<file path="src/rtl/pc_fetch_unit_if.sv">
// Bus bundle between the fetch unit, the branch/return logic, instruction memory and IF/ID.
// The fetch unit uses the master view; the surrounding pipeline and memory use the slave view.
interface pc_fetch_unit_if;
  logic       stall;
  logic       pc_branch_taken;
  logic [7:0] branch_target;
  logic       ret_valid;
  logic [7:0] ret_target;
  logic       rti_done;
  logic       intr;
  logic [7:0] imem_addr;
  logic [7:0] imem_rdata;
  logic [7:0] pc;
  logic [7:0] pc_plus1;
  logic [7:0] instr_out;
  logic       instr_valid;
  logic       flush;
  logic       int_ack;
  logic [7:0] int_ret_addr;

  modport master (
    input  stall, pc_branch_taken, branch_target, ret_valid, ret_target,
           rti_done, intr, imem_rdata,
    output imem_addr, pc, pc_plus1, instr_out, instr_valid, flush,
           int_ack, int_ret_addr
  );

  modport slave (
    output stall, pc_branch_taken, branch_target, ret_valid, ret_target,
           rti_done, intr, imem_rdata,
    input  imem_addr, pc, pc_plus1, instr_out, instr_valid, flush,
           int_ack, int_ret_addr
  );
endinterface

</file>
<file path="src/rtl/pc_fetch_unit.sv">
// Fetch stage: owns the 8-bit PC, loads reset/interrupt vectors from imem,
// applies branch/return redirects and sequences interrupt entry.
module pc_fetch_unit #(
  parameter logic [7:0] RESET_VEC_ADDR = 8'h00,
  parameter logic [7:0] INT_VEC_ADDR   = 8'h01
) (
  input  logic               clk,
  input  logic               rst,
  pc_fetch_unit_if.master    bus
);

  typedef enum logic [1:0] {
    ST_RST_VEC = 2'd0,
    ST_RUN     = 2'd1,
    ST_INT_VEC = 2'd2
  } state_t;

  state_t     r_state, w_state_next;
  logic [7:0] r_pc, w_pc_next;
  logic [7:0] r_int_ret_addr, w_int_ret_addr_next;
  logic       r_int_ack;
  logic       r_int_pending, w_int_pending_next;
  logic       r_int_en, w_int_en_next;

  logic       w_redirect;
  logic [7:0] w_redirect_target;
  logic       w_take_int;
  logic       w_instr_valid;
  logic [7:0] w_imem_addr;

  always_comb begin
    w_redirect          = bus.ret_valid | bus.pc_branch_taken;
    w_redirect_target   = bus.ret_valid ? bus.ret_target : bus.branch_target;
    // A redirect from an older instruction wins; the interrupt stays pending.
    w_take_int          = (r_state == ST_RUN) & r_int_pending & r_int_en
                          & ~bus.stall & ~w_redirect;

    w_state_next        = r_state;
    w_pc_next           = r_pc;
    w_int_ret_addr_next = r_int_ret_addr;
    w_int_en_next       = r_int_en;
    w_int_pending_next  = r_int_pending | (bus.intr & r_int_en);
    w_imem_addr         = r_pc;
    w_instr_valid       = 1'b0;

    case (r_state)
      ST_RST_VEC: begin
        w_imem_addr  = RESET_VEC_ADDR;
        w_pc_next    = bus.imem_rdata;
        w_state_next = ST_RUN;
      end
      ST_RUN: begin
        w_imem_addr   = r_pc;
        w_instr_valid = ~w_redirect & ~w_take_int;
        if (w_redirect) begin
          w_pc_next = w_redirect_target;
        end else if (w_take_int) begin
          w_int_ret_addr_next = r_pc;
          w_int_en_next       = 1'b0;
          w_int_pending_next  = 1'b0;
          w_state_next        = ST_INT_VEC;
        end else if (!bus.stall) begin
          w_pc_next = r_pc + 8'd1;
        end
      end
      ST_INT_VEC: begin
        w_imem_addr  = INT_VEC_ADDR;
        w_pc_next    = bus.imem_rdata;
        w_state_next = ST_RUN;
        // An in-flight redirect means the ISR must return to its target instead.
        if (w_redirect) begin
          w_int_ret_addr_next = w_redirect_target;
        end
      end
      default: begin
        w_state_next = ST_RST_VEC;
      end
    endcase

    if (bus.rti_done) begin
      w_int_en_next = 1'b1;
    end
  end

  always_ff @(posedge clk) begin
    if (rst) begin
      r_state        <= ST_RST_VEC;
      r_pc           <= 8'h00;
      r_int_ret_addr <= 8'h00;
      r_int_ack      <= 1'b0;
      r_int_pending  <= 1'b0;
      r_int_en       <= 1'b1;
    end else begin
      r_state        <= w_state_next;
      r_pc           <= w_pc_next;
      r_int_ret_addr <= w_int_ret_addr_next;
      r_int_ack      <= (r_state == ST_INT_VEC);
      r_int_pending  <= w_int_pending_next;
      r_int_en       <= w_int_en_next;
    end
  end

  assign bus.imem_addr    = w_imem_addr;
  assign bus.pc           = r_pc;
  assign bus.pc_plus1     = r_pc + 8'd1;
  assign bus.instr_out    = (r_state == ST_RUN) ? bus.imem_rdata : 8'h00;
  assign bus.instr_valid  = w_instr_valid & ~rst;
  assign bus.flush        = w_redirect & (r_state != ST_RST_VEC) & ~rst;
  assign bus.int_ack      = r_int_ack;
  assign bus.int_ret_addr = r_int_ret_addr;

endmodule

</file>
<file path="src/flat_wrapper.sv">
// flat-port wrapper written by rule: the top's interface ports become plain ports
module pc_fetch_unit_flat 
#(
  parameter logic [7:0] RESET_VEC_ADDR = 8'h00,
  parameter logic [7:0] INT_VEC_ADDR   = 8'h01
)
  (clk, rst, bus_stall, bus_pc_branch_taken, bus_branch_target, bus_ret_valid, bus_ret_target, bus_rti_done, bus_intr, bus_imem_rdata, bus_imem_addr, bus_pc, bus_pc_plus1, bus_instr_out, bus_instr_valid, bus_flush, bus_int_ack, bus_int_ret_addr);
  pc_fetch_unit_if bus_i ();
  input  logic clk;
  input  logic rst;
  input wire logic [$bits(bus_i.stall)-1:0] bus_stall;
  input wire logic [$bits(bus_i.pc_branch_taken)-1:0] bus_pc_branch_taken;
  input wire logic [$bits(bus_i.branch_target)-1:0] bus_branch_target;
  input wire logic [$bits(bus_i.ret_valid)-1:0] bus_ret_valid;
  input wire logic [$bits(bus_i.ret_target)-1:0] bus_ret_target;
  input wire logic [$bits(bus_i.rti_done)-1:0] bus_rti_done;
  input wire logic [$bits(bus_i.intr)-1:0] bus_intr;
  input wire logic [$bits(bus_i.imem_rdata)-1:0] bus_imem_rdata;
  output wire logic [$bits(bus_i.imem_addr)-1:0] bus_imem_addr;
  output wire logic [$bits(bus_i.pc)-1:0] bus_pc;
  output wire logic [$bits(bus_i.pc_plus1)-1:0] bus_pc_plus1;
  output wire logic [$bits(bus_i.instr_out)-1:0] bus_instr_out;
  output wire logic [$bits(bus_i.instr_valid)-1:0] bus_instr_valid;
  output wire logic [$bits(bus_i.flush)-1:0] bus_flush;
  output wire logic [$bits(bus_i.int_ack)-1:0] bus_int_ack;
  output wire logic [$bits(bus_i.int_ret_addr)-1:0] bus_int_ret_addr;
  assign bus_i.stall = bus_stall;
  assign bus_i.pc_branch_taken = bus_pc_branch_taken;
  assign bus_i.branch_target = bus_branch_target;
  assign bus_i.ret_valid = bus_ret_valid;
  assign bus_i.ret_target = bus_ret_target;
  assign bus_i.rti_done = bus_rti_done;
  assign bus_i.intr = bus_intr;
  assign bus_i.imem_rdata = bus_imem_rdata;
  assign bus_imem_addr = bus_i.imem_addr;
  assign bus_pc = bus_i.pc;
  assign bus_pc_plus1 = bus_i.pc_plus1;
  assign bus_instr_out = bus_i.instr_out;
  assign bus_instr_valid = bus_i.instr_valid;
  assign bus_flush = bus_i.flush;
  assign bus_int_ack = bus_i.int_ack;
  assign bus_int_ret_addr = bus_i.int_ret_addr;
  pc_fetch_unit #(.RESET_VEC_ADDR(RESET_VEC_ADDR), .INT_VEC_ADDR(INT_VEC_ADDR)) u_core (.clk(clk), .rst(rst), .bus(bus_i));
endmodule
</file>
<file path="config.mk">
export PLATFORM = asap7
export DESIGN_NAME = pc_fetch_unit_flat
export DESIGN_NICKNAME = d
export VERILOG_FILES = /design/src/rtl/pc_fetch_unit_if.sv /design/src/rtl/pc_fetch_unit.sv /design/src/flat_wrapper.sv
export SDC_FILE = /design/constraint.sdc
export NUM_CORES = 1
export LEC_CHECK = 0
export BUFFER_PORTS_ARGS = -buffer_cell BUFx2_ASAP7_75t_R
export CORE_UTILIZATION = 47
export CORNER = WC
export DETAILED_ROUTE_END_ITERATION = 6
export PLACE_DENSITY = 0.83
export SLEW_MARGIN = 20
export SYNTH_ARGS = -nofsm -noshare
export SYNTH_HDL_FRONTEND = slang
export SYNTH_SLANG_ARGS = --single-unit
</file>
<file path="constraint.sdc">
# times in ps, capacitances in fF
create_clock -name clk -period 330 [get_ports clk]
set_input_delay 33 -clock clk [delete_from_list [all_inputs] [get_ports clk]]
set_output_delay 33 -clock clk [all_outputs]
set_load 5 [all_outputs]
</file>
# Word level (Yosys, flattened, before mapping)
# Index checks and enable logic that the tools add are counted.
word_totals:
  regBits: 21
  input_bits: 31
  out_inout_bits: 43
  elab_cells: 57
classes:
  addsub: 1
  eq_ne: 7
  mux: 18
  bitwise_logic: 15
  reduce_logical: 10
ops:
  columns: ["op", "n"]
  rows:
  - ["8-bit 2-to-1 mux", 8]
  - ["8-bit case mux with 2 select lines", 3]
  - ["1-bit bitwise AND", 9]
  - ["8-bit by 1-bit adder with 8-bit output (second input constant)", 1]
  - ["3-bit by 2-bit inequality test with 1-bit output (second input constant)", 2]
  - ["3-bit AND reduction", 2]
  - ["2-bit nonzero test", 3]
  - ["1-bit 2-to-1 mux", 4]
  - ["2-bit 2-to-1 mux", 2]
  - ["2-bit by 1-bit inequality test with 1-bit output (second input constant)", 2]
  - ["1-bit NOT", 4]
  - ["2-bit case mux with 2 select lines", 1]
  - ["4-bit AND reduction", 1]
  - ["2-bit OR reduction", 2]
  - ["2-bit by 1-bit equality test with 1-bit output (second input constant)", 1]
  - ["2-bit equality test (second input constant)", 1]
  - ["2-bit logical NOT", 1]
  - ["2-bit inequality test (second input constant)", 1]
  - ["1-bit bitwise OR", 2]
  - ["2-bit AND reduction", 1]

# Logic depth before layout (Yosys ltp)
# Gate-level depths: netlist (run 1).
depth:
  word_depth: 9
  mapped_depth: 7
  ltp_nobuf: 4

# Least setup slack after synthesis (run 1)
# No wires, ideal clock.
synth_timing:
  kind: "reg2reg"
  from: "reg u_core.r_pc[0] (netlist: u_core.bus.pc[0])"
  to: "reg u_core.r_pc[5] (netlist: u_core.bus.pc[5])"
  setup_time_ps: 10.1
  arrival_time_ps: 422.9
  required_time_ps: 319.9
  path_slack_ps: -103.0
  path_stages_with_launch: 6
  path_buffers: 1
  period_less_slack_ps: 433.0
  cell_sequence: "DFFHQNx1 BUFx4f OR5x2 XNOR2x1 OA211x2 OA221x2"
synth_via:
  elab_chain_len: 5
synth_lines:
  columns: ["item", "line", "rtl"]
  rows:
  - ["start: declaration", "pc_fetch_unit.sv:19", "logic [7:0] r_pc, w_pc_next;"]
  - ["start signal: assignment", "pc_fetch_unit.sv:95", "r_pc <= w_pc_next;"]
  - ["8-bit by 1-bit adder with 8-bit output", null, null]
  - ["via bus_pc_plus1[5]", "flat_wrapper.sv:21", "output wire logic [$bits(bus_i.pc_plus1)-1:0] bus_pc_plus1;"]
  - ["8-bit 2-to-1 mux", "pc_fetch_unit.sv:62", "end else if (!bus.stall) begin"]
  - ["8-bit 2-to-1 mux", "pc_fetch_unit.sv:57", "end else if (w_take_int) begin"]
  - ["8-bit 2-to-1 mux", "pc_fetch_unit.sv:55", "if (w_redirect) begin"]
  - ["8-bit case mux with 2 select lines", "pc_fetch_unit.sv:46", "case (r_state)"]
# The timed path passes the listed nets, and every way through them passes these cells. The select of a mux whose other input is x is not followed.
# A chain may end at the register's enable or synchronous reset.

# Final worst setup path (run 1)
layout_timing:
  from: "reg u_core.r_pc[3] (netlist: u_core.bus.pc[3])"
  to: "out bus_pc_plus1[5]"
layout_via:
  elab_chain_len: 1
layout_lines:
  columns: ["item", "line", "rtl"]
  rows:
  - ["8-bit by 1-bit adder with 8-bit output", "pc_fetch_unit.sv:105", "assign bus.pc_plus1 = r_pc + 8'd1;"]
  - ["end: declaration", "flat_wrapper.sv:21", null]
# Every way passes these cells.

==> results of run 1 <==
## cell families after synthesis
group | count (synthesis) | share of synthesized area
buffers and inverters | 49 | 0.1206
AO/OA/AOI/OAI | 76 | 0.3920
XOR/XNOR | 5 | 0.03125
AND/OR/NAND/NOR | 65 | 0.2259
flip-flops | 21 | 0.2303
## metrics by stage
| stage | hold WS (ps) | utilization | setup WS (ps) | area, sq um |
|---|---|---|---|---|
| 2_1_floorplan | 41.77 | - | -98.28 | 26.77 |
| 3_3_place_gp | 68.02 | 0.6420 | -32.71 | 34.88 |
| 3_5_place_dp | 69.97 | 0.6420 | -38.69 | 34.88 |
| 4_1_cts | 0.05552 | 0.7652 | -103.3 | 41.57 |
| 5_1_grt | -1.823 | 0.7813 | -123.4 | 42.44 |
| 6_report | -1.870 | 0.7813 | -118.1 | 42.44 |
## report_power, final
group          internal (W)  switching [W]
clock             0.0000173      0.0000199
combinational     0.0000503      0.0000481
sequential        0.0000620     0.00000230
## worst max-delay path: cells and delay by family (launching register included)
kind | cells | cell delay, ps
buffers and inverters | 3 | 105
AND/OR/NAND/NOR | 1 | 102
flip-flops | 1 | 99
XOR/XNOR | 1 | 31
## final cells by class
type | count | share of cell area
Sequential cell | 21 | 0.1443
Clock buffer | 4 | 0.009962
Timing Repair Buffer | 143 | 0.3401
Inverter | 29 | 0.03435
Multi-Input combinational cell | 148 | 0.4342
Tap cell | 54 | 0.03710
## what timing repair did
action                                 4_1_cts  5_1_grt
setup endpoints to repair                   42       50
pin swaps                                   25       10
hold buffers                                 1        0
endpoints found under the hold margin        1        0
gates resized for setup                    120       28
setup buffers                               28        8
gates cloned                                 3        0
## placed cells by master (no fill, tap or decap), drive strengths merged
master / synthesis / final
AND2: 10 / 10
AND3: 11 / 11
AND4: 1 / 1
AND5: 1 / 2
AO21: 4 / 4
AO211: 3 / 3
AO221: 12 / 12
AOI21: 13 / 13
AOI211: 3 / 3
AOI221: 4 / 4
BUF: 20 / 147
DFFHQN: 21 / 21
INV: 29 / 29
NAND2: 7 / 7
NOR2: 10 / 10
NOR3: 2 / 2
OA21: 15 / 15
OA211: 11 / 11
OA221: 4 / 4
OA31: 2 / 2
OAI21: 5 / 5
OR2: 1 / 1
OR3: 16 / 16
OR4: 5 / 6
OR5: 1 / 1
XNOR2: 4 / 4
XOR2: 1 / 1
## layer usage
layer,track usage,wire [um],vias to the layer above
M1,-,-,1042
M2,0.2293,263,1473
M3,0.2477,423,263
M4,0.04410,125,56
M5,0.04559,50,0
M6,0,0,0
M7,0,0,-
## registers in the layout (all words and copies together) (netlist names)
signal and count:
u_core.bus.int_ack 1, u_core.r_state 2, u_core.r_int_en 1, u_core.bus.pc 8, u_core.bus.int_ret_addr 8, u_core.r_int_pending 1
## path summary, 6_finish.rpt
path | from | end | slack, ps | cells past startpoint
max | u_core.bus.pc[3] | bus_pc_plus1[5] | -118 | 5
min reg2reg | u_core.bus.int_ret_addr[3] | u_core.bus.int_ret_addr[3] | 98 | 2
max reg2reg | u_core.bus.pc[2] | u_core.bus.pc[7] | -70 | 6
min | bus_imem_rdata[7] | u_core.bus.pc[7] | -2 | 3
==> results.ini, run 1 <==
[layout]
n_antenna_cell=0
syn_to_final_growth_pct=59.59
nFillCells=231
multiInputGateArea_sq_um=18.43
drive_above_1_share=0.6290
nets=377
fin_cells=399
regArea_sq_um=6.124

[timing]
clock_skew_ps=9.280
tns_ps=-1782
finalSetupViolations=44
slew_viol_final=0
fin_ws_ps=-118.1
max_freq_ghz=2.232
period_share=1.358
grt_setup_unrepaired=yes
hold_viol=1
min_period_ps=448.1
worst_hold_slack_ps=-1.870
worstMarginPinSlew_ps=131.5
max_slew_margin=0.5890

[floorplanning]
num_rows=27
fp.dieW_um=9.522
fp.coreArea_sq_um=54.33
design.die.area_sq_um=90.67
io_pins=74
die_h_um=9.522
start_util=0.4895

[grt]
grt_pass1_wl_mm=1.307
grt_max_degree=18
grtUsageTotal=0.1170
grt_pass1_vias=2690
overflow=0

[place]
gp_congestion=0.5163
placedCellCount=359
portBuffers=73
hpwl_um=563.4

[power]
cellPowerDensity_nw_per_um2=4727
power_leakage_nw=632.2
peakVddDrop_uv=1414
power_w=0.0002006

[synth]
netlist_top_cells_count=INVx1 (28), DFFHQNx1 (21), OR3x1 (16)
yosysMostFrequentCell=INVx1
syn_inst=216
async_flop_share=0
synth.avg_cell_area_sq_um=0.1231
synth_top_area_share=0.2303
synthTopCellsByArea=DFFHQNx1 (23%), AO221x1 (6.6%), OA21x2 (5.8%), AOI21x1 (5.7%), OR3x1 (5.3%)
synth.distinct_cells=33
syn_nets=247
ys_seq_area_frac=0.2303
yosysTopAreaCell=DFFHQNx1
syn-cell-area_sq_um=26.59
synth-main-ff-cell=DFFHQNx1
ys_seq_elements=21
yosys_warnings=1

[job]
maxCapViolCount=0

[worst_setup_path]
timing_worst_setup_path_type=register to output port
start_kind=register
slowest_delay_ps=102
endpoint_kind=output port
crit_fanout=3
critPathArrivalTime_ps=415
cp.required_ps=297
cp_cell_sequence=OR5x2 > BUFx3 > BUFx6f > XNOR2x1 > BUFx3
cpMaxStageDelayCell=OR5x2
crit_top_cell=BUFx3

[detailed_routing]
drc=0
wirelength_um=862
routedWlPerCell_um=2.160
drtPass1Iterations=4
vias=2834
detail_route.iter0.violations=60
detail_route.vias_per_cell=7.103
final_antenna_net_count=0

[clocking]
cts_buffers=3
cts_root_buf=BUFx2
cts_tree=built
cts.clk_slew.worst_paths_ps=64
htree_levels=1
numClockSinks=21
clockBufferDepth=2
insertion_delay_ps=76

[worst_hold_path]
hp-class=primary input to register

[outcome]
status=finished with violations
failed_checks=negative hold slack, negative setup slack

Note: power is estimated with default switching activity, not from simulation.
==> inputs of run 2 (changes only) <==
- SETUP_SLACK_MARGIN: unset -> 40.0
==> run 2 against run 1 <==
The run ends with negative setup slack unresolved; via count rose by 16%; register-to-register slack got worse by 24 ps; non-clock buffer count rose by 17; sequential power barely moved; count of clock-buffer cells in the layout did not move; clock skew fell by 1.8 ps; highest routed layer is now M7; cell count rose by 4.3%; combinational power rose by 20%; hold slack improved by 3.7 ps; first-iteration DRC count rose by 20%; critical path type unchanged; core utilization rose by 7.3 points; final area rose by 9.4%.
==> results.ini, run 2 (synthesized netlist as in run 1, its figures left out) <==
[timing]
clock_skew_ps=7.474  ; was 9.280 ps
max_slew_margin=0.6573  ; was 0.5890
hold_viol=0  ; was 1
max_freq_ghz=2.171  ; was 2.232 GHz
tns_ps=-2535  ; was -1782 ps
min_period_ps=460.6  ; was 448.1 ps
finalSetupViolations=46  ; was 44
worst_hold_slack_ps=1.840  ; was -1.870 ps
worstMarginPinSlew_ps=109.7  ; was 131.5 ps
fin_ws_ps=-130.6  ; was -118.1 ps
period_share=1.396  ; was 1.358
slew_viol_final=0  ; unchanged
grt_setup_unrepaired=yes  ; unchanged

[grt]
m2_usage=0.2829  ; was 0.2293
grt_pass1_vias=2948  ; was 2,690
m3_usage=0.3169  ; was 0.2477
grt_pass1_wl_mm=1.634  ; was 1.307 mm
grt_max_degree=17  ; was 18
gr-usage-m4=0.05466  ; was 0.04410
grt_busiest_layer=M3  ; unchanged
overflow=0  ; unchanged
grtUsageTotal=0.1512  ; was 0.1170

[place]
gp_congestion=0.5229  ; was 0.5163
portBuffers=73  ; unchanged
hpwl_um=593.1  ; was 563.4 um

[floorplanning]
num_rows=27  ; unchanged
design.die.area_sq_um=90.67  ; unchanged
io_pins=74  ; unchanged
die_h_um=9.522  ; unchanged
start_util=0.4895  ; unchanged
fp.coreArea_sq_um=54.33  ; unchanged
fp.dieW_um=9.522  ; unchanged

[clocking]
clockBufferDepth=2  ; unchanged
cts_tree=built  ; unchanged
cts.clk_slew.worst_paths_ps=70  ; was 64 ps
insertion_delay_ps=78  ; was 76 ps
cts_buffers=3  ; unchanged
htree_levels=1  ; unchanged
cts_root_buf=BUFx2  ; unchanged
numClockSinks=21  ; unchanged

[detailed_routing]
drc=0  ; unchanged
detail_route.iter0.violations=72  ; was 60
wirelength_mm=1.196  ; was 862 um
detail_route.vias_per_cell=7.933  ; was 7.103
final_antenna_net_count=0  ; unchanged
drtPass1Iterations=4  ; unchanged
vias=3300  ; was 2,834
routedWlPerCell_um=2.875  ; was 2.160 um

[worst_setup_path]
worst-r2r-setup-slack_ps=-93  ; was -70 ps
reg2reg_to=u_core.bus.pc[5]  ; was u_core.bus.pc[7]
r2r-start=u_core.bus.pc[2]  ; unchanged
critPathArrivalTime_ps=428  ; was 415 ps
cp.required_ps=297  ; about the same
timing_worst_setup_path_type=register to output port  ; unchanged
r2r_cells=7  ; was 6
crit_fanout=3  ; unchanged
endpoint_kind=output port  ; unchanged
start_kind=register  ; unchanged

[layout]
n_antenna_cell=0  ; unchanged
nets=394  ; was 377
nFillCells=175  ; was 231
final_cell_mix=BUFx2 (81), BUFx6f (48), BUFx3 (22)  ; was BUFx2 (71), BUFx3 (34), BUFx6f (34)
mostFrequentLayoutCell=BUFx2  ; unchanged
syn_to_final_growth_pct=74.56  ; was 59.59%
drive_above_1_share=0.6768  ; was 0.6290

[outcome]
status=finished with violations  ; unchanged
failed_checks=negative setup slack  ; was negative hold slack, negative setup slack

[power]
peakVddDrop_uv=1651  ; was 1414 uV
power_w=0.0002233  ; was 0.0002006 W
cellPowerDensity_nw_per_um2=4809  ; was 4727 nW/um^2
power_leakage_nw=719.2  ; was 632.2 nW

[job]
maxCapViolCount=0  ; unchanged

[worst_hold_path]
hold_start=rst  ; was bus_imem_rdata[7]
hp-class=primary input to register  ; unchanged
hold_end=u_core.bus.pc[7]  ; unchanged
hold_depth=3  ; unchanged

==> run 2: final cells by class <==
class / instances / area [sq um] / share of cell area
clock buffers: 4 / 0.4228 / 0.009108
inverters: 29 / 1.560 / 0.03361
multi-input cells: 148 / 19.27 / 0.4152
flip-flops and latches: 21 / 6.124 / 0.1319
well taps: 54 / 1.575 / 0.03392
repair buffers: 160 / 17.47 / 0.3763
==> run 2: report_power, final <==
| group | leakage [nW] | total, W | switching (W) | internal, W |
|---|---|---|---|---|
| clock network | 7.07 | 0.0000399 | 0.0000225 | 0.0000174 |
| registers | 57.3 | 0.0000642 | 0.00000212 | 0.0000620 |
| logic | 655 | 0.000119 | 0.0000561 | 0.0000624 |
==> run 2: worst max-delay path by stage <==
stage / startpoint / end / slack, ps
6_report: u_core.bus.pc[2] / bus_pc_plus1[7] / -131
5_1_grt: u_core.bus.pc[2] / bus_pc_plus1[7] / -132
4_1_cts: u_core.bus.pc[0] / bus_pc_plus1[7] / -103
3_5_place_dp: u_core.bus.pc[4] / bus_pc_plus1[7] / -35
3_3_place_gp: u_core.bus.pc[4] / bus_pc_plus1[7] / -30
2_1_floorplan: u_core.bus.pc[0] / u_core.bus.pc[5] / -98
==> run 2: critical path: stages (launching register included) <==
cell,delay (ps)
DFFHQNx1,102
OR5x2,102
OR3x1,64
XNOR2x2,52
BUFx6f,29
==> run 2: repair_timing <==
action / CTS / global route
hold buffers: 2 / 1
cloned: 4 / 0
setup buffers: 32 / 10
resized for setup: 168 / 22
pin swaps: 13 / 9
setup endpoints to repair: 54 / 55
hold endpoints to repair: 4 / 1
==> run 2: metal layers <==
metal	vias to the layer above	routed length (um)
M1	1075	-
M2	1717	333
M3	400	602
M4	102	152
M5	4	100
M6	2	1
M7	-	4
==> run 2: through the flow <==
stage | cells | instance area [sq um] | setup WS [ps] | util
after CTS | 405 | 44.94 | -103.0 | 0.8272
after detailed placement | 363 | 36.09 | -34.81 | 0.6643
after global placement | 363 | 36.09 | -29.98 | 0.6643
after floorplan | 216 | 27.98 | -98.28 | -
final | 416 | 46.42 | -130.6 | 0.8545
after global routing | 416 | 46.42 | -132.4 | 0.8545
==> inputs of run 3 (changes only) <==
- CORE_ASPECT_RATIO: unset -> 0.7
==> run 3 against run 2 <==
The flow still finishes with violations (negative setup slack); first-iteration DRC count increased by 18%; cell count rose by 3.6%; count of clock-buffer cells in the layout did not move; non-clock buffer count grew 24; critical path depth did not move; critical path type unchanged; largest cell class is now non-clock buffers; highest routed layer is now M6.
==> results.ini, run 3 (synthesized netlist as in run 1, its figures left out) <==
[clocking]
numClockSinks=21  ; unchanged
cts.clk_slew.worst_paths_ps=72  ; was 70 ps
htree_levels=1  ; unchanged
clockBufferDepth=2  ; unchanged
cts_buffers=3  ; unchanged
cts_tree=built  ; unchanged
insertion_delay_ps=79  ; was 78 ps
cts_root_buf=BUFx2  ; unchanged

[grt]
overflow=0  ; unchanged
grt_max_degree=13  ; was 17
grt_pass1_wl_mm=1.402  ; was 1.634 mm
grtUsageTotal=0.1222  ; was 0.1512
grt_pass1_vias=2776  ; was 2,948

[layout]
final_cell_mix=BUFx2 (85), BUFx6f (68), BUFx3 (24)  ; was BUFx2 (81), BUFx6f (48), BUFx3 (22)
syn_to_final_growth_pct=85.03  ; was 74.56%
drive_above_1_share=0.6987  ; was 0.6768
final_area_sq_um=49.21  ; was 46.42 sq um
nets=417  ; was 394
mostFrequentLayoutCell=BUFx2  ; unchanged
n_antenna_cell=0  ; unchanged

[floorplanning]
fp.dieW_um=10.99  ; was 9.522 um
die_h_um=8.293  ; was 9.522 um
design.die.area_sq_um=91.14  ; was 90.67 sq um
io_pins=74  ; unchanged
fp.coreArea_sq_um=55.67  ; was 54.33 sq um
start_util=0.4777  ; was 0.4895
num_rows=23  ; was 27

[power]
peakVddDrop_uv=3197  ; was 1651 uV
power_leakage_nw=790.3  ; was 719.2 nW
power_w=0.0002316  ; was 0.0002233 W
cellPowerDensity_nw_per_um2=4706  ; was 4809 nW/um^2

[outcome]
status=finished with violations  ; unchanged
failed_checks=negative setup slack  ; unchanged

[worst_setup_path]
critPathArrivalTime_ps=414  ; was 428 ps
endpoint_kind=output port  ; unchanged
cp.required_ps=297  ; about the same
r2r_cells=5  ; was 7
cp_cell_sequence=OR5x2 > OR3x1 > XNOR2x2 > BUFx6f  ; unchanged
cpMaxStageDelayCell=DFFHQNx1  ; unchanged
slowest_delay_ps=100  ; was 102 ps
crit_fanout=3  ; unchanged
start_kind=register  ; unchanged
timing_worst_setup_path_type=register to output port  ; unchanged

[timing]
max_freq_ghz=2.235  ; was 2.171 GHz
hold_viol=0  ; unchanged
worst_hold_slack_ps=2.412  ; was 1.840 ps
slew_viol_final=0  ; unchanged
max_slew_margin=0.6424  ; was 0.6573
grt_setup_unrepaired=yes  ; unchanged
min_period_ps=447.4  ; was 460.6 ps
fin_ws_ps=-117.4  ; was -130.6 ps
clock_skew_ps=10.77  ; was 7.474 ps
finalSetupViolations=50  ; was 46
period_share=1.356  ; was 1.396
worstMarginPinSlew_ps=114.4  ; was 109.7 ps

[detailed_routing]
detail_route.iter0.violations=85  ; was 72
final_antenna_net_count=0  ; unchanged
drtPass1Iterations=4  ; unchanged
vias=3262  ; was 3,300
drc=0  ; unchanged
detail_route.vias_per_cell=7.568  ; was 7.933
routedWlPerCell_um=2.696  ; was 2.875 um
wirelength_mm=1.162  ; was 1.196 mm

[place]
hpwl_um=574.3  ; was 593.1 um
gp_congestion=0.5712  ; was 0.5229
portBuffers=73  ; unchanged
dpl_cell_area_sq_um=35.85  ; was 36.09 sq um
dp_slack_ps=-39.16  ; was -34.81 ps

[worst_hold_path]
hp-class=primary input to register  ; unchanged
hold_depth=3  ; unchanged

[job]
maxCapViolCount=0  ; unchanged

## run 3: worst max-delay path: cells and delay by family (launching register included)
family | cells | cell delay, ps
and+or+nand+nor | 2 | 156
buffers and inverters | 1 | 28
xor gates and xnor gates | 1 | 49
DFF | 1 | 100
## run 3: layout make-up
cell class                 count  area (sq um)
timing repair buffer         184         20.47
multi-input combinational    147         19.22
fill                         195         6.459
sequential                    21         6.124
inverter                      29         1.633
tap                           46         1.341
clock buffer                   4        0.4228
## run 3: repair_timing
item                                    4_1_cts  5_1_grt
setup buffers                                37       28
gates resized for setup                     162       82
hold endpoints to repair                      5        1
hold buffers                                  2        1
cloned                                        2        1
endpoints found under the setup margin       54       54
pin swaps                                    23       28
## run 3: through the flow
step | std cells | TNS (ps) | util
finish | 431 | -3169 | 0.8840
global placement | 356 | -250.8 | 0.6441
floorplan | 216 | -575.1 | -
CTS | 401 | -1777 | 0.7884
detailed placement | 356 | -313.3 | 0.6441
global route | 431 | -3215 | 0.8840
## run 3: metal layers
layer,up-vias,track usage,routed length [um]
M1,1117,-,-
M2,1670,0.2598,357
M3,399,0.2440,576
M4,74,0.04814,162
M5,2,0.04366,61
M6,0,0,3
M7,-,0,0
## run 3: worst paths after layout
path,startpoint,to,slack [ps]
setup / recovery,u_core.bus.pc[2],bus_pc_plus1[7],-117
hold / removal,bus_rti_done,u_core.r_int_en,2
setup reg to reg,u_core.bus.pc[2],u_core.bus.pc[6],-78
hold reg to reg,u_core.bus.int_ret_addr[1],u_core.bus.int_ret_addr[1],100
## run 3: power by group
| group | internal [W] | total (W) | switching [W] |
|---|---|---|---|
| sequential | 0.0000620 | 0.0000639 | 0.00000187 |
| combinational | 0.0000703 | 0.000128 | 0.0000572 |
| clock | 0.0000173 | 0.0000393 | 0.0000220 |
| total | 0.000150 | 0.000232 | 0.0000811 |
